--- config.mk ---
export PLATFORM = ihp-sg13g2
export DESIGN_NAME = distance_sequencer
export DESIGN_NICKNAME = d
export VERILOG_FILES = /design/src/rtl/dseq_pkg.sv /design/src/rtl/dseq_decode.sv /design/src/rtl/distance_sequencer.sv
export SDC_FILE = /design/constraint.sdc
export NUM_CORES = 1
export LEC_CHECK = 0
export ABC_CLOCK_PERIOD_IN_PS = 1300
export BUFFER_PORTS_ARGS = -buffer_cell sg13g2_buf_2
export CAP_MARGIN = 25
export CORE_AREA = 20 20 83 86
export CTS_BUF_LIST = sg13g2_buf_4 sg13g2_buf_8
export CTS_CLUSTER_SIZE = 4
export DETAILED_ROUTE_END_ITERATION = 10
export DIE_AREA = 0 0 103 106
export GPL_TIMING_DRIVEN = 0
export RECOVER_POWER = 50
export SYNTH_ARGS = -nofsm -noshare
export SYNTH_HDL_FRONTEND = slang
export SYNTH_SLANG_ARGS = --single-unit
--- constraint.sdc ---
create_clock -name CLK -period 1.3 [get_ports CLK]
set_input_delay 0 -clock CLK [delete_from_list [all_inputs] [get_ports CLK]]
set_output_delay 0 -clock CLK [all_outputs]
set_load 0.01 [all_outputs]
--- src/rtl/dseq_pkg.sv ---
// dseq_pkg: shared state encoding, ALU opcodes and fixed addresses for the distance sequencer.
package dseq_pkg;
  typedef enum logic [2:0] {
    S_IDLE,
    S_CLEAR,
    S_LOAD_A,
    S_LOAD_B,
    S_ABS,
    S_ACC,
    S_OUT
  } state_t;
  localparam logic [1:0] OP_ADD     = 2'b00;
  localparam logic [1:0] OP_SUB     = 2'b01;
  localparam logic [1:0] OP_ABSDIFF = 2'b10;
  localparam logic [1:0] OP_PASS    = 2'b11;
  localparam int ACC_ADDR = 0;
endpackage

--- src/rtl/dseq_decode.sv ---
// dseq_decode: combinational map from sequencer state, element index and stream valid to datapath controls.
module dseq_decode
  import dseq_pkg::*;
#(
  parameter int W = 4
) (
  input  state_t         state,
  input  logic [W-1:0]   k,
  input  logic           In_valid,
  output logic           In_ready,
  output logic           Busy,
  output logic           Done,
  output logic           Write_en,
  output logic           Mux_in,
  output logic [W-1:0]   Addr_in,
  output logic [1:0]     Opcode,
  output logic [W-1:0]   Addr_out1,
  output logic [W-1:0]   Addr_out2,
  output logic           Out_enable
);
  localparam logic [W-1:0] HALF = W'(1 << (W - 1));
  localparam logic [W-1:0] ACC  = W'(ACC_ADDR);
  always_comb begin
    In_ready   = 1'b0;
    Busy       = state != S_IDLE;
    Done       = 1'b0;
    Write_en   = 1'b0;
    Mux_in     = 1'b0;
    Addr_in    = '0;
    Opcode     = OP_ADD;
    Addr_out1  = '0;
    Addr_out2  = '0;
    Out_enable = 1'b0;
    case (state)
      S_CLEAR: begin
        Opcode    = OP_SUB;
        Addr_out1 = ACC;
        Addr_out2 = ACC;
        Addr_in   = ACC;
        Mux_in    = 1'b1;
        Write_en  = 1'b1;
      end
      S_LOAD_A: begin
        In_ready = 1'b1;
        Addr_in  = k;
        Write_en = In_valid;
      end
      S_LOAD_B: begin
        In_ready = 1'b1;
        Addr_in  = HALF + k;
        Write_en = In_valid;
      end
      S_ABS: begin
        Opcode    = OP_ABSDIFF;
        Addr_out1 = k;
        Addr_out2 = HALF + k;
        Addr_in   = HALF;
        Mux_in    = 1'b1;
        Write_en  = 1'b1;
      end
      S_ACC: begin
        Opcode    = OP_ADD;
        Addr_out1 = ACC;
        Addr_out2 = HALF;
        Addr_in   = ACC;
        Mux_in    = 1'b1;
        Write_en  = 1'b1;
      end
      S_OUT: begin
        Addr_out1  = ACC;
        Out_enable = 1'b1;
        Done       = 1'b1;
      end
      default: ;
    endcase
  end
endmodule

--- src/rtl/distance_sequencer.sv ---
// distance_sequencer: start/busy/done FSM that loads two vectors and accumulates their Manhattan distance.
// Optional DSEQ_ABORT_EN adds an Abort input that returns any running sequence to IDLE.
module distance_sequencer
  import dseq_pkg::*;
#(
  parameter int num_bit_of_column = 4
) (
  input  logic                         CLK,
  input  logic                         RST_n,
`ifdef DSEQ_ABORT_EN
  input  logic                         Abort,
`endif
  input  logic                         Start,
  input  logic [num_bit_of_column-1:0] Length,
  input  logic                         In_valid,
  output logic                         In_ready,
  output logic                         Busy,
  output logic                         Done,
  output logic                         Write_en,
  output logic                         Mux_in,
  output logic [num_bit_of_column-1:0] Addr_in,
  output logic [1:0]                   Opcode,
  output logic [num_bit_of_column-1:0] Addr_out1,
  output logic [num_bit_of_column-1:0] Addr_out2,
  output logic                         Out_enable
);
  localparam int W = num_bit_of_column;
  localparam logic [W-1:0] LMAX = W'((1 << (W - 1)) - 1);
  state_t state, state_n;
  logic [W-1:0] k, k_n, l, l_n;
  always_ff @(posedge CLK or negedge RST_n) begin
    if (!RST_n) begin
      state <= S_IDLE;
      k     <= '0;
      l     <= '0;
    end else begin
      state <= state_n;
      k     <= k_n;
      l     <= l_n;
    end
  end
  always_comb begin
    state_n = state;
    k_n     = k;
    l_n     = l;
    case (state)
      S_IDLE: if (Start) begin
        state_n = S_CLEAR;
        l_n     = Length > LMAX ? LMAX : Length;
        k_n     = W'(1);
      end
      S_CLEAR: state_n = l != '0 ? S_LOAD_A : S_OUT;
      S_LOAD_A: if (In_valid) begin
        state_n = k == l ? S_LOAD_B : S_LOAD_A;
        k_n     = k == l ? W'(1) : k + W'(1);
      end
      S_LOAD_B: if (In_valid) begin
        state_n = k == l ? S_ABS : S_LOAD_B;
        k_n     = k == l ? W'(1) : k + W'(1);
      end
      S_ABS: state_n = S_ACC;
      S_ACC: begin
        state_n = k < l ? S_ABS : S_OUT;
        k_n     = k + W'(1);
      end
      S_OUT: state_n = S_IDLE;
      default: state_n = S_IDLE;
    endcase
`ifdef DSEQ_ABORT_EN
    // Abort also masks a Start arriving in IDLE.
    if (Abort) begin
      state_n = S_IDLE;
      k_n     = k;
      l_n     = l;
    end
`endif
  end
  dseq_decode #(.W(W)) u_decode (
    .state      (state),
    .k          (k),
    .In_valid   (In_valid),
    .In_ready   (In_ready),
    .Busy       (Busy),
    .Done       (Done),
    .Write_en   (Write_en),
    .Mux_in     (Mux_in),
    .Addr_in    (Addr_in),
    .Opcode     (Opcode),
    .Addr_out1  (Addr_out1),
    .Addr_out2  (Addr_out2),
    .Out_enable (Out_enable)
  );
endmodule

--- ihp-sg13g2_excerpts/config.mk ---
# Excerpt of ihp-sg13g2/config.mk
# The design's config.mk overrides what is set with ?=.
export DONT_USE_CELLS += \
sg13g2_lgcp_1 \
sg13g2_sighold \
sg13g2_slgcp_1 \
sg13g2_dfrbp_2
export IO_PLACER_V ?= Metal2
export IO_PLACER_H ?= Metal3
export MIN_ROUTING_LAYER    ?= Metal2
export MAX_ROUTING_LAYER    ?= Metal5
--- ihp-sg13g2_excerpts/tech.lef ---
# Excerpt of ihp-sg13g2/lef/sg13g2_tech.lef
LAYER Metal2
  TYPE ROUTING ;
  DIRECTION VERTICAL ;
  PITCH 0.48 ;
  WIDTH 0.20 ;
END Metal2
LAYER Metal3
  TYPE ROUTING ;
  DIRECTION HORIZONTAL ;
  PITCH 0.42 ;
  WIDTH 0.20 ;
END Metal3
LAYER Metal4
  TYPE ROUTING ;
  DIRECTION VERTICAL ;
  PITCH 0.48 ;
  WIDTH 0.20 ;
END Metal4
LAYER Metal5
  TYPE ROUTING ;
  DIRECTION HORIZONTAL ;
  PITCH 0.42 ;
  WIDTH 0.20 ;
END Metal5
# Excerpt of ihp-sg13g2/lef/sg13g2_stdcell.lef
SITE CoreSite
  CLASS CORE ;
  SIZE 0.48 BY 3.78 ;
END CoreSite
--- ihp-sg13g2_excerpts/setRC.tcl ---
# Excerpt of ihp-sg13g2/setRC.tcl
# kohm/um and pF/um, for estimates until the routed wires are extracted.
set_layer_rc -layer Metal2 -resistance 2.53519E-03 -capacitance 1.69121E-04
set_layer_rc -layer Metal3 -resistance 1.54329E-03 -capacitance 1.82832E-04
set_layer_rc -layer Metal4 -resistance 6.31424E-04 -capacitance 1.66454E-04
set_layer_rc -layer Metal5 -resistance 6.84051E-04 -capacitance 8.57431E-05
set_wire_rc -signal -resistance 2.07259E-03 -capacitance 1.73072E-04
set_wire_rc -clock -resistance 2.48603E-03 -capacitance 1.44812E-04
--- ihp-sg13g2_excerpts/cells.lib ---
/* Parts of the Liberty data used for synthesis and timing (excerpt, values as in the source).
   Cells: for some kinds of gate, the type with the most instances after synthesis of run 1. It also
   covers part of the worst setup path after synthesis of run 1. Delay tables are given for some
   arcs of that path, cut to the rows and columns near its slews and loads. Where several tables fit
   an arc's edges, the slowest sets its delay; tables that set no delay on this path are left out.
   Further tables are examples, with their first few index points only. Other cells, attributes and
   tables are omitted. */
/* ihp-sg13g2/lib/sg13g2_stdcell_typ_1p20V_25C.lib */
library (sg13g2_stdcell_typ_1p20V_25C) {
  delay_model : table_lookup;
  capacitive_load_unit (1,pf);
  leakage_power_unit : "1pW";
  time_unit : "1ns";
  voltage_unit : "1V";
  nom_temperature : 25;
  nom_voltage : 1.2;
  operating_conditions (sg13g2_stdcell_typ_1p20V_25C) {
    process : 1;
    temperature : 25;
    voltage : 1.2;
  }
  lu_table_template (TIMING_DELAY_7x7ds1) {
    variable_1 : input_net_transition;
    variable_2 : total_output_net_capacitance;
  }
  power_lut_template (passive_POWER_7x1ds1) {
    variable_1 : input_transition_time;
  }
  cell (sg13g2_a21oi_1) {
    area : 9.072;
    cell_leakage_power : 114.477;
    pin (Y) {
      direction : "output";
      function : "!((A1*A2)+B1)";
      max_capacitance : 0.3;
    }
    pin (A1) {
      direction : "input";
      capacitance : 0.00301392;
    }
    pin (A2) {
      direction : "input";
      capacitance : 0.00304949;
    }
    pin (B1) {
      direction : "input";
      capacitance : 0.00287829;
    }
  }
  cell (sg13g2_a22oi_1) {
    area : 10.8486;
    pin (Y) {
      direction : "output";
      function : "!((A1*A2)+(B1*B2))";
      max_capacitance : 0.3;
      timing () {
        related_pin : "B1";
        timing_sense : negative_unate;
        timing_type : combinational;
        when : "(A1 * !A2)";
        cell_rise (TIMING_DELAY_7x7ds1) {
          index_1 ("0.0186, 0.0966");
          index_2 ("0.001, 0.0234");
          values ( \
            "0.0570122, 0.189285", \
            "0.0875936, 0.225227" \
          );
        }
      }
    }
    pin (A1) {
      direction : "input";
      capacitance : 0.00310361;
    }
    pin (A2) {
      direction : "input";
      capacitance : 0.00309569;
    }
    pin (B1) {
      direction : "input";
      capacitance : 0.00303787;
    }
    pin (B2) {
      direction : "input";
      capacitance : 0.00301539;
    }
  }
  cell (sg13g2_dfrbpq_1) {
    area : 48.9888;
    cell_leakage_power : 510.516;
    pin (Q) {
      direction : "output";
      function : "IQ";
      max_capacitance : 0.3;
      timing () {
        related_pin : "CLK";
        timing_sense : non_unate;
        timing_type : rising_edge;
        cell_rise (TIMING_DELAY_7x7ds1) {
          index_1 ("0.0186, 0.0966");
          index_2 ("0.001, 0.0234");
          values ( \
            "0.156312, 0.221556", \
            "0.193883, 0.259702" \
          );
        }
      }
    }
    pin (CLK) {
      direction : "input";
      capacitance : 0.00276968;
      internal_power () {
        rise_power (passive_POWER_7x1ds1) {
          index_1 ("0.0186, 0.0966, 0.174");
          values ( \
            "0.0110468, 0.0106605, 0.0106869" \
          );
        }
      }
    }
    pin (D) {
      direction : "input";
      capacitance : 0.00141962;
    }
    pin (RESET_B) {
      direction : "input";
      capacitance : 0.00508666;
    }
    ff (IQ,IQN) {
      clear : "RESET_B'";
      clocked_on : "CLK";
      next_state : "D";
    }
  }
  cell (sg13g2_inv_1) {
    area : 5.4432;
    cell_leakage_power : 63.0032;
    pin (Y) {
      direction : "output";
      function : "!(A)";
      max_capacitance : 0.3;
    }
    pin (A) {
      direction : "input";
      capacitance : 0.00286745;
    }
  }
  cell (sg13g2_nand2_1) {
    area : 7.2576;
    cell_leakage_power : 81.2456;
    pin (Y) {
      direction : "output";
      function : "!(A*B)";
      max_capacitance : 0.3;
    }
    pin (A) {
      direction : "input";
      capacitance : 0.00288593;
    }
    pin (B) {
      direction : "input";
      capacitance : 0.00297812;
    }
  }
  cell (sg13g2_nand2b_1) {
    area : 9.072;
    pin (Y) {
      direction : "output";
      function : "!(!A_N*B)";
      max_capacitance : 0.3;
      timing () {
        related_pin : "A_N";
        timing_sense : positive_unate;
        timing_type : combinational;
        cell_rise (TIMING_DELAY_7x7ds1) {
          index_1 ("0.0186, 0.0966");
          index_2 ("0.001, 0.0234");
          values ( \
            "0.0520899, 0.117563", \
            "0.0854411, 0.151485" \
          );
        }
      }
    }
    pin (A_N) {
      direction : "input";
      capacitance : 0.00224218;
    }
    pin (B) {
      direction : "input";
      capacitance : 0.00302537;
    }
  }
  cell (sg13g2_nor2_1) {
    area : 7.2576;
    cell_leakage_power : 82.9235;
    pin (Y) {
      direction : "output";
      function : "!(A+B)";
      max_capacitance : 0.3;
      timing () {
        related_pin : "A";
        timing_sense : negative_unate;
        timing_type : combinational;
        cell_fall (TIMING_DELAY_7x7ds1) {
          index_1 ("0.0186, 0.0966, 0.174");
          index_2 ("0.001, 0.0234");
          values ( \
            "0.025147, 0.0766595", \
            "0.0514367, 0.123247", \
            "0.0665129, 0.158645" \
          );
        }
      }
    }
    pin (A) {
      direction : "input";
      capacitance : 0.00304068;
    }
    pin (B) {
      direction : "input";
      capacitance : 0.00291906;
    }
  }
  cell (sg13g2_or4_1) {
    area : 14.5152;
    pin (X) {
      direction : "output";
      function : "(A+B+C+D)";
      max_capacitance : 0.3;
      timing () {
        related_pin : "B";
        timing_sense : positive_unate;
        timing_type : combinational;
        cell_fall (TIMING_DELAY_7x7ds1) {
          index_1 ("0.0186, 0.0966, 0.174, 0.3294");
          index_2 ("0.001, 0.0234, 0.039");
          values ( \
            "0.181325, 0.268258, 0.309495", \
            "0.207851, 0.294941, 0.336359", \
            "0.227657, 0.315357, 0.35701", \
            "0.258387, 0.349032, 0.391333" \
          );
        }
      }
    }
    pin (A) {
      direction : "input";
      capacitance : 0.00258785;
    }
    pin (B) {
      direction : "input";
      capacitance : 0.00249715;
    }
    pin (C) {
      direction : "input";
      capacitance : 0.00246439;
    }
    pin (D) {
      direction : "input";
      capacitance : 0.00238229;
    }
  }
}
== Cells and area after synthesis of run 1, for the excerpt's cell types ==
{| class="wikitable"
|+ Cells by type
! library cell !! count !! area (µm²)
|-
| nor2_1 || 12 || 87.1
|-
| dfrbpq_1 || 10 || 489.9
|-
| inv_1 || 9 || 49.0
|-
| a21oi_1 || 8 || 72.6
|-
| nand2_1 || 8 || 58.1
|-
| nand2b_1 || 6 || 54.4
|-
| a22oi_1 || 3 || 32.5
|-
| or4_1 || 2 || 29.0
|-
| other types (17) || 47 || 488.1
|-
| all cells || 105 || 1360.7
|}

== Cell delays on the worst setup path before layout of run 1 ==
No wires, ideal clock.

* Path kind: flip-flop to flip-flop
* Clock arrival at the launching flip-flop: 0.0000 ns

{| class="wikitable"
|+ Arcs
! library cell !! pins !! edges !! slew at the input (ns) !! load (pF) !! arc delay (ns) !! output arrival (ns)
|-
| dfrbpq_1 || CLK->Q || rise->rise || 0.0000 || 0.0087 || 0.1698 || 0.1698
|-
| buf_8 || A->X || rise->rise || 0.0467 || 0.0305 || 0.0811 || 0.2509
|-
| nand2b_1 || A_N->Y || rise->rise || 0.0298 || 0.0031 || 0.0630 || 0.3139
|-
| nand3_1 || C->Y || rise->fall || 0.0324 || 0.0108 || 0.1216 || 0.4355
|-
| or4_1 || B->X || fall->fall || 0.1132 || 0.0052 || 0.2282 || 0.6638
|-
| a22oi_1 || B1->Y || fall->rise || 0.0492 || 0.0090 || 0.1172 || 0.7810
|-
| nor2_1 || A->Y || rise->fall || 0.1177 || 0.0014 || 0.0570 || 0.8380
|}

* Arrival: 0.8380 ns
* Data required time: 1.1770 ns
* Slack: 0.3390 ns

==> impl_metrics.yaml, run 1 <==
detailed_routing:
  wire_per_inst_um: 22.3
  vias: 812
  drt_iter0_markers: 75
  drcViolationCount: 0
  drt_first_pass_iters: 4
  vias_per_cell: 5.80
  final_antenna_net_count: 0
  finalWirelength_mm: 3.12
clock_tree:
  numCtsBuffers: 3
  clkSlewWorstSetupHoldPaths_ns: 0.04
  clockRootBuffer: "buf_4"
  cts_hold_buf: 0
  cts_num_sinks: 10
  cts.path.max_buffers: 2
  cts_tree: "built"
  clock_latency_ns: 0.17
  cts_setup_buffers: 0
  htreeDepth: 1
setup_path:
  worstSetupPathType: "reg2reg"
  critPathTopFamily: "simple AND/OR/NAND/NOR gates"
  critPathRequiredTime_ns: 1.35
  cp_num_buf_inv: 2
  path_max_fanout: 8
  arrival_ns: 1.26
  r2r_slack_ns: 0.09
  max_stage_delay_ns: 0.26
  reg2regPathDepth: 7
  r2r-end: "k[3]$_DFFE_PN0P_"
  crit_path_end_kind: "flop"
  cp_slowest_cell: "or4_1"
  crit_path_start_kind: "flop"
  r2r-start: "k[0]$_DFFE_PN0P_"
  path_cells: "buf_8 > buf_2 > nand2b_1 > nand3_1 > or4_1 > a22oi_1 > nor2_1"
grt:
  grt_pass1_wl_mm: 4.95
  antenna_found_initial: 0
  grt_pass1_vias: 803
  grt_max_degree: 9
  grt_util_all_layers: 0.0412
  overflow: 0
pwr:
  p_leak_nw: 135
  power.density_nw_per_um2: 918
  pwr-share-clk: 0.096
  p_sw_frac: 0.350
  power.internal_mw: 1.01
  ir_drop_mv: 11.6
  pwr-share-seq: 0.431
  switchingPower_uw: 541
  p_comb_frac: 0.473
die:
  die_w_um: 103
  start_util: 0.361
  fp.dieH_um: 106
  die-area_um2: 10900
  io_pins: 28
  coreArea_um2: 3770
  row_count: 16
  n_tap_cell: 0
yosys:
  syn_inst: 105
  avgSynthCellArea_um2: 13.0
  seq_area_frac_synth: 0.360
  yosys_warnings: 1
  netlist_area_um2: 1360
  netlist_top_cells_area: "dfrbpq_1 (36%), nor2_1 (6.4%), a21oi_1 (5.3%)"
  yosys.area.top_type_share: 0.360
  synth_top_area_cell: "dfrbpq_1"
  synth_seq_cells: 10
  synth_nets: 113
  synth_cell_type_count: 25
sta:
  slew_viol_final: 0
  relSlewSlack: 0.905
  worst_pin_slew_ns: 0.239
  fin_crit_sh: 0.928
  setup-violations-final: 0
  fmax_ghz: 0.829
  finClkSkew_ns: 0.00118
  hold_viol: 0
  drv_fanout: 0
  period_minus_slack_ns: 1.21
  finalSetupTns_ns: 0
  rsz0062_at_grt: "no"
placement:
  portBuffers: 27
  place_congestion: 0.535
  placed_cells: 137
  place.detailed.hpwl_mm: 2.59
layout:
  diodes: 0
  final_cells: 140
  drive_gt1_frac: 0.221
  multi_input_area_um2: 738
  syn2layout_area_growth_pct: 23.9
  seq_area_um2: 490
  final_nets: 150
  fill_cells: 262
worst_hold_path:
  min_to: "l[1]$_DFFE_PN0P_"
  min-delay-start: "Length[1]"
  hp-class: "in2reg"
  min_path_cells: 3
run:
  cap_violations: 0
outcome:
  status: "complete, no violations"
-- Yosys cell counts --
| cell type | count |
|---|---|
| nand4_1 | 2 |
| buf_2 | 1 |
| buf_4 | 1 |
| or2_1 | 1 |
| nand3b_1 | 1 |
| buf_1 | 6 |
| nor3_1 | 6 |
| dfrbpq_1 | 10 |
| inv_1 | 9 |
| or4_1 | 2 |
| nand2_1 | 8 |
| nand2b_1 | 6 |
| nor4_1 | 1 |
| nand3_1 | 3 |
| and2_1 | 6 |
| xor2_1 | 3 |
| xnor2_1 | 3 |
| a22oi_1 | 3 |
| or3_1 | 1 |
| buf_8 | 1 |
| a21o_1 | 2 |
| nor2_1 | 12 |
| nor2b_1 | 2 |
| o21ai_1 | 7 |
| a21oi_1 | 8 |
-- layout make-up --
| class | instances | share of cell area |
|---|---|---|
| timing repair buffer | 32 | 0.160 |
| buffer | 9 | 0.0538 |
| inverter | 9 | 0.0312 |
| multi-input combinational | 77 | 0.438 |
| clock buffer | 3 | 0.0258 |
| sequential | 10 | 0.291 |
-- sequential cells by signal, summed over array words and instances (netlist names) --
register / count
k: 4
l: 3
state: 3
-- power groups by stage --
stage               Sequential (mW)  Combinational (mW)  Clock (mW)
floorplan                     0.649               0.512           0
global placement              0.668               0.706           0
detailed placement            0.670               0.739           0
CTS                           0.666               0.744       0.154
global route                  0.680               0.818       0.167
finish                        0.667               0.732       0.148
-- worst max path at each step --
stage	end	slack, ns	depth (start not counted)	start
after detailed placement	k[3]$_DFFE_PN0P_	0.04	7	k[0]$_DFFE_PN0P_
after global placement	k[1]$_DFFE_PN0P_	0.23	5	k[2]$_DFFE_PN0P_
after floorplan	k[1]$_DFFE_PN0P_	0.34	6	k[0]$_DFFE_PN0P_
after global routing	k[2]$_DFFE_PN0P_	0.03	7	k[0]$_DFFE_PN0P_
final	k[3]$_DFFE_PN0P_	0.09	7	k[0]$_DFFE_PN0P_
after CTS	Addr_out2[2]	0.02	8	state[1]$_DFFE_PN0P_
-- worst register-to-register path, stage by stage (launching register included) --
cell      delay (ns)
dfrbpq_1        0.19
buf_8           0.07
buf_2           0.11
nand2b_1        0.09
nand3_1         0.16
or4_1           0.26
a22oi_1         0.14
nor2_1          0.07
-- stage by stage --
| stage | setup slack, ns | hold WS, ns | cell area [µm²] | util | total power [mW] |
|---|---|---|---|---|---|
| floorplan | 0.339 | 0.0970 | 1360 | - | 1.16 |
| global placement | 0.226 | 0.180 | 1610 | 0.425 | 1.37 |
| detailed placement | 0.0369 | 0.184 | 1640 | 0.435 | 1.41 |
| CTS | 0.0191 | 0.00717 | 1690 | 0.447 | 1.56 |
| global route | 0.0282 | 0.0233 | 1690 | 0.447 | 1.66 |
| finish | 0.0931 | 0.0138 | 1690 | 0.447 | 1.55 |
-- per-layer routing --
layer   global-route usage  part of all wire  routed length (µm)  up-vias
Metal4                   0            0.0054                  17        0
Metal5                   0                 0                   0        -
Metal3              0.0691              0.48                1500        5
Metal1                   -                 -                   -      425
Metal2               0.100              0.51                1600      382
-- logic make-up (layout without fill, tap and decap cells) --
family,count (synthesis),in the layout,share of synthesized area
flip-flops,10,10,0.360
AND/OR/NAND/NOR,51,51,0.331
buffers and inverters,18,53,0.103
AO/OA/AOI/OAI,20,20,0.143
XOR/XNOR,6,6,0.0640
-- cell usage in the layout (no fill, tap or decap) --
master and n:
a21o_1 2, a21oi_1 8, a22oi_1 3, and2_1 6
buf_1 17, buf_2 22, buf_4 4, buf_8 1
dfrbpq_1 10, inv_1 7, inv_2 2, nand2_1 7
nand2_2 1, nand2b_1 6, nand3_1 3, nand3b_1 1
nand4_1 2, nor2_1 11, nor2_2 1, nor2b_1 2
nor3_1 6, nor4_1 1, o21ai_1 7, or2_1 1
or3_1 1, or4_1 2, xnor2_1 3, xor2_1 3
-- timing repair --
action / 4_1_cts / 5_1_grt
endpoints found under the setup margin: 0 / 10
resized for setup: 0 / 5
endpoints found under the hold margin: 0 / 0
Note: power is estimated with default switching activity, not from simulation.
==> run 2, diff against run 1 <==
--- a/config.mk
+++ b/config.mk
@@ -5,6 +5,7 @@
 export SDC_FILE = /design/constraint.sdc
 export NUM_CORES = 1
 export LEC_CHECK = 0
+export ABC_AREA = 1
 export ABC_CLOCK_PERIOD_IN_PS = 1300
 export BUFFER_PORTS_ARGS = -buffer_cell sg13g2_buf_2
 export CAP_MARGIN = 25
==> run 2 against run 1 <==
Net effect:
- sequential power grew 8.2%
- largest cell class unchanged
- wire length grew 0.67%
- die area unchanged
- critical path depth up 1
- fmax is 8.3% higher
- sequential share of layout area is 0.80 points higher
- highest routed layer unchanged
- critical path type unchanged
- critical endpoint is now state[1]$_DFFE_PN0P_
- design area is 2.7% lower
- sequential cell count unchanged
- register-to-register slack gained 0.09 ns
- count of clock-buffer cells in the layout unchanged
- first-iteration DRC count shrank 53%
==> impl_metrics.yaml, run 2 <==
yosys:
  avgSynthCellArea_um2: 11.5
  netlist_top_cells_area: "dfrbpq_1 (36%), nand2_1 (14%), nor2_1 (12%)"
  seq_area_frac_synth: 0.359
  yosys_most_used_dff: "dfrbpq_1"
  yosys.area.top_type_share: 0.359
  synth_nets: 127
  synthMostInstantiatedCell: "nand2_1"
  synth_common_cells: "nand2_1 (26), nor2_1 (23), inv_1 (17)"
  synth_top_area_cell: "dfrbpq_1"
  synth_cell_type_count: 18
  netlist_area_um2: 1360
  syn_inst: 119
  yosys_warnings: 1
  synth_seq_cells: 10
grt:
  overflow: 0
  grt_pass1_wl_mm: 5.23
  antenna_found_initial: 0
  grt_util_all_layers: 0.0428
  grt_pass1_vias: 889
  grt_max_degree: 9
layout:
  seq_area_um2: 490
  diodes: 0
  syn2layout_area_growth_pct: 20.2
  largest_reg_flops: 4
  fill_cells: 253
  drive_gt1_frac: 0.220
  top_regs: "k (4), l (3), state (3)"
  final_nets: 160
  fin_util: 0.435
  largest-register: "k"
  final_common_cell: "nand2_1"
  final_cells: 150
  multi_input_area_um2: 717
  final_cell_mix: "nand2_1 (26), nor2_1 (24), buf_2 (18)"
  fin_area_um2: 1640
setup_path:
  max_stage_delay_ns: 0.29
  crit_path_start_kind: "flop"
  cp_num_buf_inv: 2
  crit_path_end_kind: "flop"
  arrival_ns: 1.16
  path_max_fanout: 6
  critPathRequiredTime_ns: 1.35
  path_cells: "inv_8 > nor2_1 > inv_1 > nor2_1 > nand2_1 > nand2_1 > nor2_1 > nor2b_1"
  worstSetupPathType: "reg2reg"
  cp_slowest_cell: "dfrbpq_1"
  critPathTopFamily: "simple AND/OR/NAND/NOR gates"
  cpMostUsedCell: "nor2_1"
clock_tree:
  cts_tree: "built"
  cts.path.max_buffers: 2
  clockRootBuffer: "buf_4"
  clock_latency_ns: 0.17
  clkSlewWorstSetupHoldPaths_ns: 0.04
  numCtsBuffers: 3
  htreeDepth: 1
  cts_num_sinks: 10
  cts_hold_buf: 0
  cts_setup_buffers: 0
  cts_resized: 0
pwr:
  p_leak_nw: 139
  ir_drop_mv: 16.6
  power.density_nw_per_um2: 1080
run:
  cap_violations: 0
detailed_routing:
  wire_per_inst_um: 21.0
  drcViolationCount: 0
  wl_metal4_um: 68
  drt_iter0_markers: 35
  vias_per_cell: 5.36
  route.metal3.wl_mm: 1.45
  vias: 804
  drt_first_pass_iters: 4
  drt-metal2-wl_mm: 1.62
  finalWirelength_mm: 3.14
  final_antenna_net_count: 0
sta:
  drv_fanout: 0
  rsz0062_at_grt: "no"
  fmax_ghz: 0.897
  hold_viol: 0
  setup-violations-final: 0
  finalWorstSetupSlack_ns: 0.186
  worst_pin_slew_ns: 0.248
  finalSetupTns_ns: 0
  fin_crit_sh: 0.857
  relSlewSlack: 0.901
  period_minus_slack_ns: 1.11
  finClkSkew_ns: 0.00349
  slew_viol_final: 0
die:
  n_tap_cell: 0
  coreArea_um2: 3770
  die_w_um: 103
  die-area_um2: 10900
  io_pins: 28
  start_util: 0.362
  row_count: 16
  fp.dieH_um: 106
worst_hold_path:
  hp-class: "in2reg"
placement:
  placed_area_um2: 1620
  portBuffers: 27
  placed_cells: 147
  place.detailed.hpwl_mm: 2.65
  place_congestion: 0.519
  pre_cts_slack_ns: 0.280
outcome:
  status: "complete, no violations"
[run 2: changes by cell type in the layout (fill, tap and decap cells not counted), sizes merged, moves of 4 or more]
cell and delta:
nor2 +14, nor3 -4, nand2 +22, nand2b -5
and2 -6, inv +11, buf -9
[run 2: where the power goes]
group          switching, mW  internal [mW]
logic                  0.552          0.348
registers             0.0983          0.623
clock network         0.0628         0.0845
total                  0.713           1.06
[run 2: worst min-delay path: stages]
cell	delay [ns]
buf_2	0.05
o21ai_1	0.05
o21ai_1	0.04
[run 2: final cells by class]
type                       count  share of cell area
buffer                         4              0.0177
clock buffer                   3              0.0265
inverter                      20              0.0763
multi-input combinational     85               0.437
sequential                    10               0.299
timing repair buffer          28               0.144
[run 2: worst paths after layout]
check / from / slack (ns) / cells past startpoint / endpoint
min in group asynchronous: RST_n / 0.05 / 1 / state[1]$_DFFE_PN0P_
hold reg to reg: k[1]$_DFFE_PN0P_ / 0.34 / 2 / k[1]$_DFFE_PN0P_
max in group asynchronous: RST_n / 0.94 / 2 / l[0]$_DFFE_PN0P_
setup reg to reg: state[1]$_DFFE_PN0P_ / 0.19 / 8 / state[1]$_DFFE_PN0P_
setup / recovery: state[1]$_DFFE_PN0P_ / 0.19 / 8 / state[1]$_DFFE_PN0P_
hold / removal: Length[0] / 0.04 / 3 / l[0]$_DFFE_PN0P_
[run 2: metal layers]
metal   up-vias  part of all wire  track usage
Metal3       11              0.46       0.0642
Metal5        -                 0            0
Metal1      431                 -            -
Metal2      362              0.52        0.114
Metal4        0             0.022            0
[run 2: cell families after synthesis]
kind of cell / synth area share
AND/OR/NAND/NOR: 0.414
buffers and inverters: 0.113
AO/OA/AOI/OAI: 0.0931
flip-flops: 0.359
XOR/XNOR: 0.0213
[run 2: stage by stage]
| step | hold slack [ns] | total power, mW |
|---|---|---|
| 2_1_floorplan | 0.0970 | 1.35 |
| 3_3_place_gp | 0.198 | 1.62 |
| 3_5_place_dp | 0.190 | 1.64 |
| 4_1_cts | 0.0146 | 1.81 |
| 5_1_grt | 0.0407 | 1.94 |
| 6_report | 0.0409 | 1.77 |
==> run 3, diff against run 2 <==
--- a/config.mk
+++ b/config.mk
@@ -15,6 +15,7 @@
 export DETAILED_ROUTE_END_ITERATION = 10
 export DIE_AREA = 0 0 103 106
 export GPL_TIMING_DRIVEN = 0
+export PLACE_DENSITY = 0.66
 export RECOVER_POWER = 50
 export SYNTH_ARGS = -nofsm -noshare
 export SYNTH_HDL_FRONTEND = slang
==> run 3 against run 2 <==
Net effect:
- worst setup slack gained 0.015 ns
- clock skew is 0.0021 ns lower
- critical path depth down 1
- non-clock buffer count did not move
- critical endpoint is now Addr_out2[2]
- largest power group unchanged
- highest routed layer unchanged
==> impl_metrics.yaml, run 3 (synthesized netlist as in run 2, its figures left out) <==
sta:
  rsz0062_at_grt: "no"
  fin_crit_sh: 0.846
  finClkSkew_ns: 0.00144
  finalSetupTns_ns: 0
  slew_viol_final: 0
  hold_viol: 0
  period_minus_slack_ns: 1.10
  drv_fanout: 0
  worst_pin_slew_ns: 0.254
  setup-violations-final: 0
  hold-worst-slack_ns: 0.0352
  relSlewSlack: 0.899
  fmax_ghz: 0.910
setup_path:
  max_stage_delay_ns: 0.25
  arrival_ns: 1.10
  cp_slowest_cell: "dfrbpq_1"
  path_cells: "nor2_1 > inv_1 > nor2_1 > inv_1 > nor2_1 > buf_1 > buf_2"
  reg2regPathDepth: 8
  critPathRequiredTime_ns: 1.30
  path_max_fanout: 6
  crit_path_end_kind: "output pin"
  worstSetupPathType: "reg2out"
  crit_path_start: "state[1]$_DFFE_PN0P_"
  r2r-start: "state[1]$_DFFE_PN0P_"
  crit_path_start_kind: "flop"
  cpMostUsedCell: "nor2_1"
placement:
  place.detailed.hpwl_mm: 2.55
  place_congestion: 0.527
  placed_area_um2: 1620
  placed_cells: 147
  portBuffers: 27
worst_hold_path:
  hp-class: "in2async"
detailed_routing:
  vias: 789
  wire_per_inst_um: 19.7
  drt_iter0_markers: 29
  drt_first_pass_iters: 4
  finalWirelength_mm: 2.96
  drcViolationCount: 0
  final_antenna_net_count: 0
  vias_per_cell: 5.26
die:
  n_tap_cell: 0
  coreArea_um2: 3770
  die_w_um: 103
  row_count: 16
  die-area_um2: 10900
  fp.dieH_um: 106
  start_util: 0.362
  io_pins: 28
clock_tree:
  clockRootBuffer: "buf_4"
  clkSlewWorstSetupHoldPaths_ns: 0.04
  cts_tree: "built"
  cts_num_sinks: 10
  cts_hold_buf: 0
  cts.path.max_buffers: 2
  numCtsBuffers: 3
  cts_resized: 0
  cts_setup_buffers: 0
  htreeDepth: 1
  clock_latency_ns: 0.16
pwr:
  p_total_mw: 1.75
  p_leak_nw: 139
  ir_drop_mv: 7.57
  power.density_nw_per_um2: 1070
layout:
  final_cell_mix: "nand2_1 (26), nor2_1 (25), buf_2 (18)"
  top_regs: "k (4), l (3), state (3)"
  final_common_cell: "nand2_1"
  fin_area_um2: 1640
  syn2layout_area_growth_pct: 19.9
  final_cells: 150
  drive_gt1_frac: 0.213
  largest-register: "k"
  largest_reg_flops: 4
  diodes: 0
  final_nets: 160
grt:
  grt_util_all_layers: 0.0399
  antenna_found_initial: 0
  grt_pass1_vias: 810
  grt_max_degree: 9
  overflow: 0
  grt_pass1_wl_mm: 4.77
outcome:
  status: "complete, no violations"
run:
  cap_violations: 0
run 3: stage by stage:
| step | setup WS (ns) | utilization |
|---|---|---|
| global route | 0.0983 | 0.434 |
| detailed placement | 0.299 | 0.428 |
| global placement | 0.296 | 0.426 |
| CTS | 0.241 | 0.440 |
| floorplan | 0.422 | - |
| finish | 0.200 | 0.434 |
run 3: layer usage:
layer	share of wire	vias to the layer above	global-route usage	wire, µm
Metal5	0	-	0	0
Metal1	-	429	-	-
Metal4	0.030	0	0	88
Metal2	0.51	339	0.108	1520
Metal3	0.46	21	0.0589	1350
run 3: area by class of cell:
type                       count  area, µm²
fill                         254       2140
buffer                         4       29.0
sequential                    10        490
clock buffer                   3       43.5
timing repair buffer          28        236
inverter                      20        125
multi-input combinational     85        713
run 3: path summary, 6_finish.rpt:
check                                            end  slack (ns)
worst max-delay path                    Addr_out2[2]        0.20
worst min-delay path            state[1]$_DFFE_PN0P_        0.04
worst max register to register  state[1]$_DFFE_PN0P_        0.26
worst min register to register      k[1]$_DFFE_PN0P_        0.34
max in group asynchronous           k[1]$_DFFE_PN0P_        0.96
min in group CLK                    l[1]$_DFFE_PN0P_        0.04
run 3: power breakdown:
part / switching [mW] / total, mW / internal (mW)
clock: 0.0618 / 0.146 / 0.0845
sequential: 0.0965 / 0.720 / 0.624
combinational: 0.535 / 0.882 / 0.347
run 3: critical path, delay by kind of cell (launching register included):
family / cells / cell delay (ns)
buffers and inverters: 4 / 0.33
flip-flops: 1 / 0.25
AND/OR/NAND/NOR: 3 / 0.35
